<file path="src/rtl/addr_data_pipe_pkg.sv">
// Shared types and helpers for the addr/data register-slice pipeline.
package addr_data_pipe_pkg;

  localparam int ADDR_W_DEF = 32;
  localparam int DATA_W_DEF = 32;

  typedef struct packed {
    logic [ADDR_W_DEF-1:0] addr;
    logic [DATA_W_DEF-1:0] data;
  } ad_t;

  // Occupancy counts 0..2*stages inclusive.
  function automatic int occ_w(input int stages);
    return $clog2(2 * stages + 1);
  endfunction

endpackage

</file>
<file path="src/rtl/addr_data_pipe_if.sv">
// Valid/ready address+data channel; master drives the entry, slave drives ready.
interface addr_data_pipe_if #(
  parameter int ADDR_W = 32,
  parameter int DATA_W = 32
);
  logic              valid;
  logic              ready;
  logic [ADDR_W-1:0] addr;
  logic [DATA_W-1:0] data;

  modport master (output valid, output addr, output data, input ready);
  modport slave  (input valid, input addr, input data, output ready);
endinterface

</file>
<file path="src/rtl/addr_data_skid_stage.sv">
// One full-throughput skid-buffer stage: main register plus one skid entry,
// ready is registered so no combinational path runs from o_ready to i_ready.
module addr_data_skid_stage
  import addr_data_pipe_pkg::*;
#(
  parameter int ADDR_W = 32,
  parameter int DATA_W = 32
) (
  input  logic              clk,
  input  logic              rst,
  input  logic              flush,
  input  logic              i_valid,
  output logic              i_ready,
  input  logic [ADDR_W-1:0] i_addr,
  input  logic [DATA_W-1:0] i_data,
  output logic              o_valid,
  input  logic              o_ready,
  output logic [ADDR_W-1:0] o_addr,
  output logic [DATA_W-1:0] o_data
);

  logic              m_vld;
  logic              s_vld;
  logic [ADDR_W-1:0] s_addr;
  logic [DATA_W-1:0] s_data;
  logic              push;
  logic              pop;

  assign i_ready = !s_vld;
  assign o_valid = m_vld;
  assign push    = i_valid && !s_vld;
  assign pop     = m_vld && o_ready;

  // Skid always refills main before new input so ordering stays FIFO.
  always_ff @(posedge clk or negedge rst) begin
    if (!rst) begin
      m_vld  <= 1'b0;
      s_vld  <= 1'b0;
      o_addr <= '0;
      o_data <= '0;
      s_addr <= '0;
      s_data <= '0;
    end else if (flush) begin
      m_vld <= 1'b0;
      s_vld <= 1'b0;
    end else if (!m_vld || pop) begin
      if (s_vld) begin
        m_vld  <= 1'b1;
        o_addr <= s_addr;
        o_data <= s_data;
        s_vld  <= 1'b0;
      end else if (push) begin
        m_vld  <= 1'b1;
        o_addr <= i_addr;
        o_data <= i_data;
      end else begin
        m_vld <= 1'b0;
      end
    end else if (push) begin
      s_vld  <= 1'b1;
      s_addr <= i_addr;
      s_data <= i_data;
    end
  end

endmodule

</file>
<file path="src/rtl/addr_data_pipe.sv">
// Parametrised chain of skid-buffer stages for an addr/data pair, with a
// registered occupancy count of all held entries.
module addr_data_pipe
  import addr_data_pipe_pkg::*;
#(
  parameter int ADDR_W = 32,
  parameter int DATA_W = 32,
  parameter int STAGES = 2
) (
  input  logic                       clk,
  input  logic                       rst,
  input  logic                       flush,
  addr_data_pipe_if.slave            up,
  addr_data_pipe_if.master           dn,
  output logic [occ_w(STAGES)-1:0]   occupancy
);

  localparam int OCC_W = occ_w(STAGES);

  if (STAGES < 1) begin : g_bad_stages
    $error("addr_data_pipe: STAGES must be >= 1");
  end

  logic              v [STAGES+1];
  logic              r [STAGES+1];
  logic [ADDR_W-1:0] a [STAGES+1];
  logic [DATA_W-1:0] d [STAGES+1];
  logic              started;
  logic              in_xfer;
  logic              out_xfer;

  // Holds in_ready low until the first edge after reset release.
  always_ff @(posedge clk or negedge rst) begin
    if (!rst) started <= 1'b0;
    else      started <= 1'b1;
  end

  assign v[0]      = up.valid && started && !flush;
  assign a[0]      = up.addr;
  assign d[0]      = up.data;
  assign up.ready  = started && !flush && r[0];

  assign dn.valid  = v[STAGES];
  assign dn.addr   = a[STAGES];
  assign dn.data   = d[STAGES];
  assign r[STAGES] = dn.ready;

  for (genvar k = 0; k < STAGES; k++) begin : g_stage
    addr_data_skid_stage #(
      .ADDR_W(ADDR_W),
      .DATA_W(DATA_W)
    ) u_stage (
      .clk    (clk),
      .rst    (rst),
      .flush  (flush),
      .i_valid(v[k]),
      .i_ready(r[k]),
      .i_addr (a[k]),
      .i_data (d[k]),
      .o_valid(v[k+1]),
      .o_ready(r[k+1]),
      .o_addr (a[k+1]),
      .o_data (d[k+1])
    );
  end

  assign in_xfer  = up.valid && up.ready;
  assign out_xfer = dn.valid && dn.ready;

  always_ff @(posedge clk or negedge rst) begin
    if (!rst) begin
      occupancy <= '0;
    end else if (flush) begin
      occupancy <= '0;
    end else if (in_xfer && !out_xfer) begin
      occupancy <= occupancy + OCC_W'(1);
    end else if (out_xfer && !in_xfer) begin
      occupancy <= occupancy - OCC_W'(1);
    end
  end

endmodule

</file>
<file path="src/flat_wrapper.sv">
// flat-port wrapper written by rule: the top's interface ports become plain ports
module addr_data_pipe_flat import addr_data_pipe_pkg::*;
#(
  parameter int ADDR_W = 32,
  parameter int DATA_W = 32,
  parameter int STAGES = 2
)
  (clk, rst, flush, occupancy, up_valid, up_addr, up_data, up_ready, dn_valid, dn_addr, dn_data, dn_ready);
  addr_data_pipe_if #(.ADDR_W(ADDR_W), .DATA_W(DATA_W)) up_i ();
  addr_data_pipe_if #(.ADDR_W(ADDR_W), .DATA_W(DATA_W)) dn_i ();
  input  logic clk;
  input  logic rst;
  input  logic flush;
  output logic [occ_w(STAGES)-1:0] occupancy;
  input wire logic [$bits(up_i.valid)-1:0] up_valid;
  input wire logic [$bits(up_i.addr)-1:0] up_addr;
  input wire logic [$bits(up_i.data)-1:0] up_data;
  output wire logic [$bits(up_i.ready)-1:0] up_ready;
  output wire logic [$bits(dn_i.valid)-1:0] dn_valid;
  output wire logic [$bits(dn_i.addr)-1:0] dn_addr;
  output wire logic [$bits(dn_i.data)-1:0] dn_data;
  input wire logic [$bits(dn_i.ready)-1:0] dn_ready;
  assign up_i.valid = up_valid;
  assign up_i.addr = up_addr;
  assign up_i.data = up_data;
  assign up_ready = up_i.ready;
  assign dn_valid = dn_i.valid;
  assign dn_addr = dn_i.addr;
  assign dn_data = dn_i.data;
  assign dn_i.ready = dn_ready;
  addr_data_pipe #(.ADDR_W(ADDR_W), .DATA_W(DATA_W), .STAGES(STAGES)) u_core (.clk(clk), .rst(rst), .flush(flush), .up(up_i), .dn(dn_i), .occupancy(occupancy));
endmodule
</file>
<file path="config.mk">
export PLATFORM = ihp-sg13g2
export DESIGN_NAME = addr_data_pipe_flat
export DESIGN_NICKNAME = d
export VERILOG_FILES = /design/src/rtl/addr_data_pipe_pkg.sv /design/src/rtl/addr_data_pipe_if.sv /design/src/rtl/addr_data_skid_stage.sv /design/src/rtl/addr_data_pipe.sv /design/src/flat_wrapper.sv
export SDC_FILE = /design/constraint.sdc
export NUM_CORES = 1
export LEC_CHECK = 0
export ABC_AREA = 0
export ABC_CLOCK_PERIOD_IN_PS = 2350
export BUFFER_PORTS_ARGS = -buffer_cell sg13g2_buf_4
export CORE_MARGIN = 24
export CORE_UTILIZATION = 40
export CTS_BUF_LIST = sg13g2_buf_16
export DETAILED_ROUTE_END_ITERATION = 8
export SYNTH_ARGS = -nofsm -noshare
export SYNTH_HDL_FRONTEND = slang
export SYNTH_SLANG_ARGS = --single-unit
</file>
<file path="constraint.sdc">
create_clock -name clk -period 2.35 [get_ports clk]
set_input_delay 0.235 -clock clk [delete_from_list [all_inputs] [get_ports clk]]
set_output_delay 0.235 -clock clk [all_outputs]
set_load 0.05 [all_outputs]
</file>
==> flow_summary.json, run 1 <==
{
  "status": "finished clean",
  "cts_num_sinks": 264,
  "worst_path_max_delay_cell": "buf_1",
  "grt_usage_pct": 6.07,
  "synthTopCellsByCount": "dfrbpq_1, a21oi_1, mux2_1, nor2b_1, buf_1",
  "drt_iter0_drc": 268,
  "cts_buffers": 42,
  "synth.net_count": 1147,
  "worstSetupStartpointType": "register",
  "nWellTaps": 0,
  "synth_simple_gate_area_share_pct": 10.6,
  "grt_max_degree": 9,
  "cp_num_buf_inv": 3,
  "cp-end-kind": "register",
  "synth_top_area_share_pct": 59.1,
  "stdcell_count": 1279,
  "dieHeight_um": 282,
  "start_util_pct": 40.6,
  "power_density_nw_per_um2": 504,
  "finalCritPeriodShare_pct": 67.4,
  "fin_setup_tns_ps": 0,
  "synth.ff_latch_count": 264,
  "min_delay_path_depth": 2,
  "regToRegStartpoint": "u_core.g_stage[1].u_stage.s_vld$_DFFE_PN0P_",
  "synth_compound_area_share_pct": 10.8,
  "cts_buffer_depth": 3,
  "n_antenna_cell": 0,
  "synth_area_leader_cell": "dfrbpq_1",
  "fin_crit_ps": 1580,
  "dp_hpwl_mm": 28.4,
  "tritoncts": "done",
  "path_depth": 6,
  "route.vias.total": 7768,
  "grt_pass1_vias": 8418,
  "top_layer_used": "Metal4",
  "rr_worst_depth": 6,
  "critical_path_arrival_ps": 1720,
  "maxSlewHeadroom_pct": 84.0,
  "die_w_um": 282,
  "rows": 61,
  "worstHoldPathType": "in2reg",
  "final_nets": 1343,
  "setup_viol": 0,
  "clock-root-buffer": "buf_16",
  "finalHoldViolCount": 0,
  "cts_hold_buf": 0,
  "wl_metal3_mm": 16.7,
  "min_from": "flush",
  "p_leak_nw": 1970,
  "routed_via_density": 6.07,
  "cp_max_fo": 8,
  "syn_inst": 1078,
  "syn-cell-area_um2": 21900,
  "drcViolationCount": 0,
  "antenna_found_initial": 0,
  "drt_first_pass_iters": 4,
  "r2r_setup_slack_ps": 770,
  "synth_cell_type_count": 25,
  "grt-ovfl-total": 0,
  "syn_avg_cell_area_um2": 20.3,
  "seq_area_frac_synth_pct": 59.1,
  "ctsHtreeMaxLevel": 3,
  "io_pins": 138,
  "post_drt_wl_per_cell_um": 28.8,
  "antenna_left": 0,
  "fin_skew_ps": 4.27,
  "dp_cells": 1230,
  "routabilityCongestion": 0.499,
  "cts_setup_buffers": 0,
  "clk_latency_ps": 260,
  "yosysMostFrequentCell": "dfrbpq_1",
  "drive_gt1_share_pct": 15.9,
  "port_buffers": 137,
  "coreArea_um2": 53900,
  "fanout_violations": 0,
  "cts_resized": 0,
  "clk_pin_slew_ps": 20,
  "synth_xor_area_share_pct": 0.133,
  "synthMuxAreaShare_pct": 10.9,
  "path_delay_family": "buffers and inverters",
  "ir_worst_vdd_v": 0.00962,
  "hold_path_end": "u_core.occupancy[0]$_DFFE_PN0P_",
  "dieArea_um2": 79500,
  "areaGrowthSynthToFinish_pct": 16.1,
  "dr_wl_metal4_um": 95,
  "cpPeakStageDelay_ps": 260,
  "synth_comb_area_leader": "multiplexers",
  "grt_pass1_wl_mm": 57.7,
  "drt_wl_total_mm": 36.8,
  "wl_metal2_mm": 20.0,
  "slew_viol_final": 0,
  "crit_chain": "buf_2 -> nand3b_1 -> nor2_2 -> buf_1 -> buf_1 -> mux2_1",
  "timing_worst_setup_path_type": "reg2reg",
  "synth.top_cells.by_area": "dfrbpq_1, mux2_1, a21oi_1",
  "yosys_warnings": 1,
  "r2r_end": "u_core.g_stage[0].u_stage.s_addr[23]$_DFFE_PN0P_",
  "worst_slew_pin_slew_ps": 400,
  "required_ps": 2490,
  "path_common_cell": "buf_1",
  "rsz0062_at_grt": "no",
  "synthFlopType": "dfrbpq_1",
  "max-cap-violations": 0,
  "fmax_ghz": 0.631
}
[power by group]
part / switching, mW / total [mW] / internal [mW]
Combinational: 0.869 / 1.46 / 0.591
Clock: 1.39 / 4.42 / 3.03
Sequential: 0.213 / 6.94 / 6.72
[sequential cells by signal, indices dropped and copies added (netlist names)]
| register | cells |
|---|---|
| u_core.g_stage.u_stage.o_addr | 64 |
| u_core.g_stage.u_stage.o_data | 64 |
| u_core.g_stage.u_stage.o_valid | 2 |
| u_core.g_stage.u_stage.s_addr | 64 |
| u_core.g_stage.u_stage.s_data | 64 |
| u_core.g_stage.u_stage.s_vld | 2 |
| u_core.occupancy | 3 |
| u_core.started | 1 |
[cells by family (layout without fill, tap and decap cells)]
family / count (synthesis) / count (layout)
other: 1 / 1
xor gates and xnor gates: 2 / 2
DFF: 264 / 264
buffers and inverters: 140 / 341
and+or+nand+nor: 279 / 279
muxes: 132 / 132
AOI/OAI and AO/OA: 260 / 260
[cell usage in the layout, fill, tap and decap left out, drive strengths merged, types with 2 or more instances in the layout]
cell type / instances
nand2b: 2
o21ai: 64
buf: 339
nor2: 70
inv: 2
mux2: 132
dfrbpq: 264
nand2: 67
nor3: 3
nor2b: 131
nand3b: 2
a21oi: 196
[through the flow]
stage               utilization (%)  cell area, µm²  total power, mW  worst slack, ps  hold WS (ps)
floorplan                         -           21900             7.91             1100           270
global placement               43.0           23200             8.45              690           281
detailed placement             43.0           23200             8.47              642           283
CTS                            47.2           25400             12.9              719           100
global route                   47.2           25400             13.2              599           102
finish                         47.2           25400             12.8              766           124
[layout make-up]
cell class / count / area, µm²
clock buffers: 49 / 2220
fillers: 3026 / 28500
inverters: 2 / 10.9
multi-input cells: 673 / 7100
flip-flops and latches: 264 / 12900
tie cells: 1 / 7.26
repair buffers: 290 / 3140
[how the worst max path moves through the flow]
| stage | endpoint | startpoint |
|---|---|---|
| 3_5_place_dp | u_core.g_stage[0].u_stage.s_addr[23]$_DFFE_PN0P_ | flush |
| 2_1_floorplan | up_ready | u_core.g_stage[0].u_stage.s_vld$_DFFE_PN0P_ |
| 4_1_cts | u_core.g_stage[0].u_stage.s_addr[23]$_DFFE_PN0P_ | u_core.g_stage[1].u_stage.s_vld$_DFFE_PN0P_ |
| 6_report | u_core.g_stage[0].u_stage.s_addr[23]$_DFFE_PN0P_ | u_core.g_stage[1].u_stage.s_vld$_DFFE_PN0P_ |
| 5_1_grt | u_core.g_stage[1].u_stage.o_data[11]$_DFFE_PN0P_ | u_core.g_stage[1].u_stage.s_vld$_DFFE_PN0P_ |
| 3_3_place_gp | u_core.g_stage[0].u_stage.s_addr[22]$_DFFE_PN0P_ | flush |
[metal layers]
metal   GRT usage [%]  vias up
Metal5              0        -
Metal4              0        0
Metal3           9.94       32
Metal2           14.8     3535
Metal1              -     4201
(Power assumes the default switching activity.)
==> run 2, diff against run 1 <==
--- a/config.mk
+++ b/config.mk
@@ -6,7 +6,7 @@
 export NUM_CORES = 1
 export LEC_CHECK = 0
 export ABC_AREA = 0
-export ABC_CLOCK_PERIOD_IN_PS = 2350
+export ABC_CLOCK_PERIOD_IN_PS = 1400
 export BUFFER_PORTS_ARGS = -buffer_cell sg13g2_buf_4
 export CORE_MARGIN = 24
 export CORE_UTILIZATION = 40
==> constraint.sdc (replaced) <==
create_clock -name clk -period 1.4 [get_ports clk]
set_input_delay 0.14 -clock clk [delete_from_list [all_inputs] [get_ports clk]]
set_output_delay 0.14 -clock clk [all_outputs]
set_load 0.05 [all_outputs]
==> run 2 against run 1 <==
Compared with the run above: first-iteration DRC count rose by 10%; clock skew barely moved; die area did not move; largest cell class unchanged.
==> flow_summary.json, run 2 (same netlist as run 1, synthesis figures left out) <==
{
  "drive_gt1_share_pct": 17.6,
  "required_ps": 1540,
  "io_pins": 138,
  "dr_wl_metal4_um": 173,
  "postPlaceCellArea_um2": 23500,
  "dp_slack_ps": 116,
  "routabilityCongestion": 0.498,
  "tritoncts": "done",
  "utilization_pct": 47.7,
  "drt_iter0_drc": 295,
  "drcViolationCount": 0,
  "p_comb_share_pct": 11.4,
  "dieHeight_um": 282,
  "power_density_nw_per_um2": 837,
  "setup_viol": 0,
  "seqPwrFrac_pct": 54.2,
  "pwr-share-clk_pct": 34.5,
  "coreArea_um2": 53900,
  "ctsHtreeMaxLevel": 3,
  "route.vias.total": 7771,
  "final_cell_mix": "dfrbpq_1, a21oi_1, buf_4",
  "nWellTaps": 0,
  "p_switching_mw": 4.15,
  "worstHoldPathType": "in2reg",
  "cp-end-kind": "register",
  "antenna_left": 0,
  "finalCritPeriodShare_pct": 90.5,
  "post_drt_wl_per_cell_um": 28.6,
  "worst_slew_pin_slew_ps": 239,
  "routed_via_density": 5.99,
  "fin_skew_ps": 4.43,
  "rows": 61,
  "intPower_mw": 17.4,
  "n_antenna_cell": 0,
  "cts_resized": 0,
  "status": "finished clean",
  "clk_pin_slew_ps": 20,
  "timing_worst_setup_path_type": "reg2reg",
  "ir_worst_vdd_v": 0.00861,
  "maxSlewHeadroom_pct": 90.5,
  "clock-root-buffer": "buf_16",
  "cts_setup_buffers": 0,
  "fanout_violations": 0,
  "grt_pass1_vias": 8498,
  "antenna_found_initial": 0,
  "grt_pass1_wl_mm": 58.2,
  "slew_viol_final": 0,
  "max-cap-violations": 0,
  "fin_setup_tns_ps": 0,
  "die_w_um": 282,
  "areaGrowthSynthToFinish_pct": 17.4,
  "fmax_ghz": 0.789,
  "critical_path_arrival_ps": 1410,
  "final_common_cell": "dfrbpq_1",
  "clk_latency_ps": 260,
  "grt_max_degree": 9,
  "cts_buffers": 42,
  "cts_num_sinks": 264,
  "start_util_pct": 40.6,
  "grt-ovfl-total": 0,
  "wl_metal2_mm": 20.1,
  "dieArea_um2": 79500,
  "rsz0062_at_grt": "no",
  "grt_usage_pct": 6.09,
  "port_buffers": 137,
  "fin_area_um2": 25700,
  "fin_ws_ps": 133,
  "wl_metal3_mm": 16.8,
  "p_leak_nw": 1960,
  "drt_wl_total_mm": 37.1,
  "cp_max_fo": 8,
  "top_layer_used": "Metal4",
  "fin_crit_ps": 1270,
  "p_sw_share_pct": 19.3,
  "worstSetupStartpointType": "register",
  "cts_buffer_depth": 3,
  "dp_hpwl_mm": 28.6,
  "finalHoldViolCount": 0,
  "drt_first_pass_iters": 4,
  "final_nets": 1361,
  "cts_hold_buf": 0
}
[run 2: cell types whose count changed in the layout (fill, tap and decap cells not counted)]
| cell | change |
|---|---|
| buf_2 | +17 |
| buf_8 | +7 |
| buf_1 | -7 |
| buf_4 | +1 |
[run 2: power by group through the flow]
stage,Combinational (mW),Sequential [mW],Clock (mW)
global placement,2.47,11.7,0
finish,2.45,11.7,7.42
CTS,2.51,11.7,7.50
floorplan,1.71,11.6,0
detailed placement,2.50,11.7,0
global route,2.67,11.7,7.78
[run 2: area by class of cell]
cell class / count / area [µm²]
clock buffers: 49 / 2220
fillers: 2992 / 28200
inverters: 2 / 10.9
multi-input cells: 673 / 7100
flip-flops and latches: 264 / 12900
tie cells: 1 / 7.26
repair buffers: 308 / 3430
[run 2: per-layer routing]
| metal | vias up | GRT usage, % |
|---|---|---|
| Metal1 | 4245 | - |
| Metal2 | 3494 | 14.7 |
| Metal3 | 32 | 10.1 |
| Metal4 | 0 | 0 |
| Metal5 | - | 0 |
[run 2: worst paths after layout]
check                      slack (ps)                                               end  cells past startpoint                                        startpoint
setup / recovery                  130  u_core.g_stage[0].u_stage.s_addr[16]$_DFFE_PN0P_                      5       u_core.g_stage[1].u_stage.s_vld$_DFFE_PN0P_
hold / removal                     70  u_core.g_stage[0].u_stage.s_addr[26]$_DFFE_PN0P_                      2                                       up_addr[26]
hold reg to reg                   290  u_core.g_stage[0].u_stage.o_addr[24]$_DFFE_PN0P_                      2  u_core.g_stage[0].u_stage.o_addr[24]$_DFFE_PN0P_
min in group asynchronous         220  u_core.g_stage[0].u_stage.o_addr[15]$_DFFE_PN0P_                      2                                               rst
max in group asynchronous         700  u_core.g_stage[1].u_stage.s_data[10]$_DFFE_PN0P_                      4                                               rst
setup reg to reg                  130  u_core.g_stage[0].u_stage.s_addr[16]$_DFFE_PN0P_                      5       u_core.g_stage[1].u_stage.s_vld$_DFFE_PN0P_
[run 2: through the flow]
step / power [mW] / std cells / hold slack [ps]
3_3_place_gp: 14.2 / 1248 / 281
5_1_grt: 22.2 / 1297 / 32.0
2_1_floorplan: 13.3 / 1078 / 237
4_1_cts: 21.7 / 1297 / 34.1
6_report: 21.5 / 1297 / 73.1
3_5_place_dp: 14.2 / 1248 / 285
[run 2: worst max-delay path, cell delays in order, from the launching register on]
cell      delay [ps]
dfrbpq_1         250
nand3b_1         170
nor2_2           170
buf_8            130
buf_1            220
mux2_1           220
==> run 3, diff against run 2 <==
--- a/config.mk
+++ b/config.mk
@@ -9,9 +9,11 @@
 export ABC_CLOCK_PERIOD_IN_PS = 1400
 export BUFFER_PORTS_ARGS = -buffer_cell sg13g2_buf_4
 export CORE_MARGIN = 24
-export CORE_UTILIZATION = 40
+export CORE_UTILIZATION = 52
 export CTS_BUF_LIST = sg13g2_buf_16
 export DETAILED_ROUTE_END_ITERATION = 8
+export PLACE_DENSITY = 0.77
+export REMOVE_ABC_BUFFERS = 1
 export SYNTH_ARGS = -nofsm -noshare
 export SYNTH_HDL_FRONTEND = slang
 export SYNTH_SLANG_ARGS = --single-unit
==> run 3 against run 2 <==
Compared with the run above: combinational power about the same; critical path depth up 2; die area fell by 19%; sequential share of layout area rose by 0.071 points; wire length shrank 1.6%; global-route usage is 1.4 points higher; first-iteration DRC count up 1.0%.
==> flow_summary.json, run 3 (same netlist as run 1, synthesis figures left out) <==
{
  "grt_max_degree": 9,
  "coreArea_um2": 41100,
  "route.vias.total": 7847,
  "slew_viol_final": 0,
  "ctsHtreeMaxLevel": 3,
  "metal2_usage_pct": 18.5,
  "cts_num_sinks": 264,
  "drt_wl_total_mm": 36.5,
  "areaGrowthSynthToFinish_pct": 17.2,
  "tritoncts": "done",
  "stdcell_count": 1299,
  "num-fill-cells": 1923,
  "routabilityCongestion": 0.518,
  "clk_pin_slew_ps": 20,
  "antenna_left": 0,
  "cp-end-kind": "register",
  "fin_skew_ps": 7.03,
  "worstSetupStartpointType": "register",
  "final_nets": 1363,
  "fin_crit_ps": 1280,
  "setup_viol": 0,
  "cts_setup_buffers": 0,
  "wl_metal2_mm": 20.1,
  "cp_max_fo": 8,
  "status": "finished clean",
  "clock-root-buffer": "buf_16",
  "die_w_um": 253,
  "dieArea_um2": 64100,
  "dr_wl_metal4_um": 244,
  "grt_util_metal4_pct": 0,
  "fanout_violations": 0,
  "critical_path_arrival_ps": 1420,
  "timing.hold.ws_ps": 50.8,
  "drt_iter0_drc": 298,
  "nWellTaps": 0,
  "fin_setup_tns_ps": 0,
  "cts_buffer_depth": 3,
  "cts_hold_buf": 0,
  "antenna_found_initial": 0,
  "drcViolationCount": 0,
  "dp_hpwl_mm": 28.0,
  "port_buffers": 137,
  "finalHoldViolCount": 0,
  "grtUsagemetal3_pct": 12.1,
  "final_common_cell": "dfrbpq_1",
  "post_drt_wl_per_cell_um": 28.1,
  "dp_cells": 1250,
  "clk_latency_ps": 260,
  "rsz0062_at_grt": "no",
  "cts_resized": 0,
  "final_cell_mix": "dfrbpq_1, a21oi_1, buf_1",
  "maxSlewHeadroom_pct": 90.2,
  "max-cap-violations": 0,
  "grt_pass1_wl_mm": 57.5,
  "worst_slew_pin_slew_ps": 246,
  "grt_pass1_vias": 8410,
  "required_ps": 1530,
  "power_density_nw_per_um2": 838,
  "grt_usage_pct": 7.47,
  "timing_worst_setup_path_type": "reg2reg",
  "fmax_ghz": 0.779,
  "drt_first_pass_iters": 4,
  "ir_worst_vdd_v": 0.00808,
  "start_util_pct": 53.3,
  "p_leak_nw": 1170,
  "routed_via_density": 6.04,
  "n_antenna_cell": 0,
  "finalCritPeriodShare_pct": 91.7,
  "worstHoldPathType": "in2reg",
  "busiest_layer": "Metal2",
  "dieHeight_um": 253,
  "io_pins": 138,
  "rows": 53,
  "wl_metal3_mm": 16.2,
  "grt-ovfl-total": 0,
  "cts_buffers": 42,
  "drive_gt1_share_pct": 17.0
}
[run 3: cell count changes in the layout (fill, tap and decap cells not counted)]
cell   previous run  this run
buf_1           132       141
buf_2            29        24
buf_8             8         5
buf_4           139       140
[run 3: layer usage]
metal	vias up	share of wire, %
Metal5	-	0
Metal2	3537	55
Metal3	58	44
Metal1	4252	-
Metal4	0	0.67
[run 3: power by group]
group | switching (mW) | internal (mW)
clock | 2.29 | 5.08
sequential | 0.354 | 11.3
combinational | 1.48 | 1.01
total | 4.12 | 17.4
[run 3: final timing paths]
check	cells past startpoint	from	slack [ps]	to
worst min-delay path	2	flush	50	u_core.g_stage[1].u_stage.s_vld$_DFFE_PN0P_
worst max-delay path	7	u_core.g_stage[1].u_stage.s_vld$_DFFE_PN0P_	120	u_core.g_stage[1].u_stage.o_addr[9]$_DFFE_PN0P_
worst max register to register	7	u_core.g_stage[1].u_stage.s_vld$_DFFE_PN0P_	120	u_core.g_stage[1].u_stage.o_addr[9]$_DFFE_PN0P_
max in group asynchronous	4	rst	730	u_core.g_stage[1].u_stage.o_data[23]$_DFFE_PN0P_
min in group asynchronous	2	rst	190	u_core.g_stage[1].u_stage.o_data[0]$_DFFE_PN0P_
worst min register to register	2	u_core.g_stage[0].u_stage.o_addr[30]$_DFFE_PN0P_	290	u_core.g_stage[0].u_stage.o_addr[30]$_DFFE_PN0P_
[run 3: layout make-up]
cell class,instances,area (µm²),share of cell area (%)
clock buffer,49,2220,8.66
inverter,2,10.9,0.0424
multi-input combinational,673,7100,27.7
sequential,264,12900,50.4
tie,1,7.26,0.0283
timing repair buffer,310,3390,13.2
[run 3: through the flow]
step | util [%] | setup slack [ps] | power [mW] | instance area (µm²)
after floorplan | - | -2490 | 13.1 | 20100
after global placement | 57.1 | 140 | 14.2 | 23400
after detailed placement | 57.1 | 141 | 14.2 | 23400
final | 62.5 | 116 | 21.5 | 25700
after CTS | 62.5 | 120 | 21.6 | 25700
after global routing | 62.5 | 1.70 | 22.1 | 25700
[run 3: critical path, stage by stage, from the launching register on]
cell,delay [ps]
dfrbpq_1,250
buf_2,160
buf_1,160
buf_1,170
buf_1,170
nor2b_1,60
a21oi_1,100
a21oi_1,80
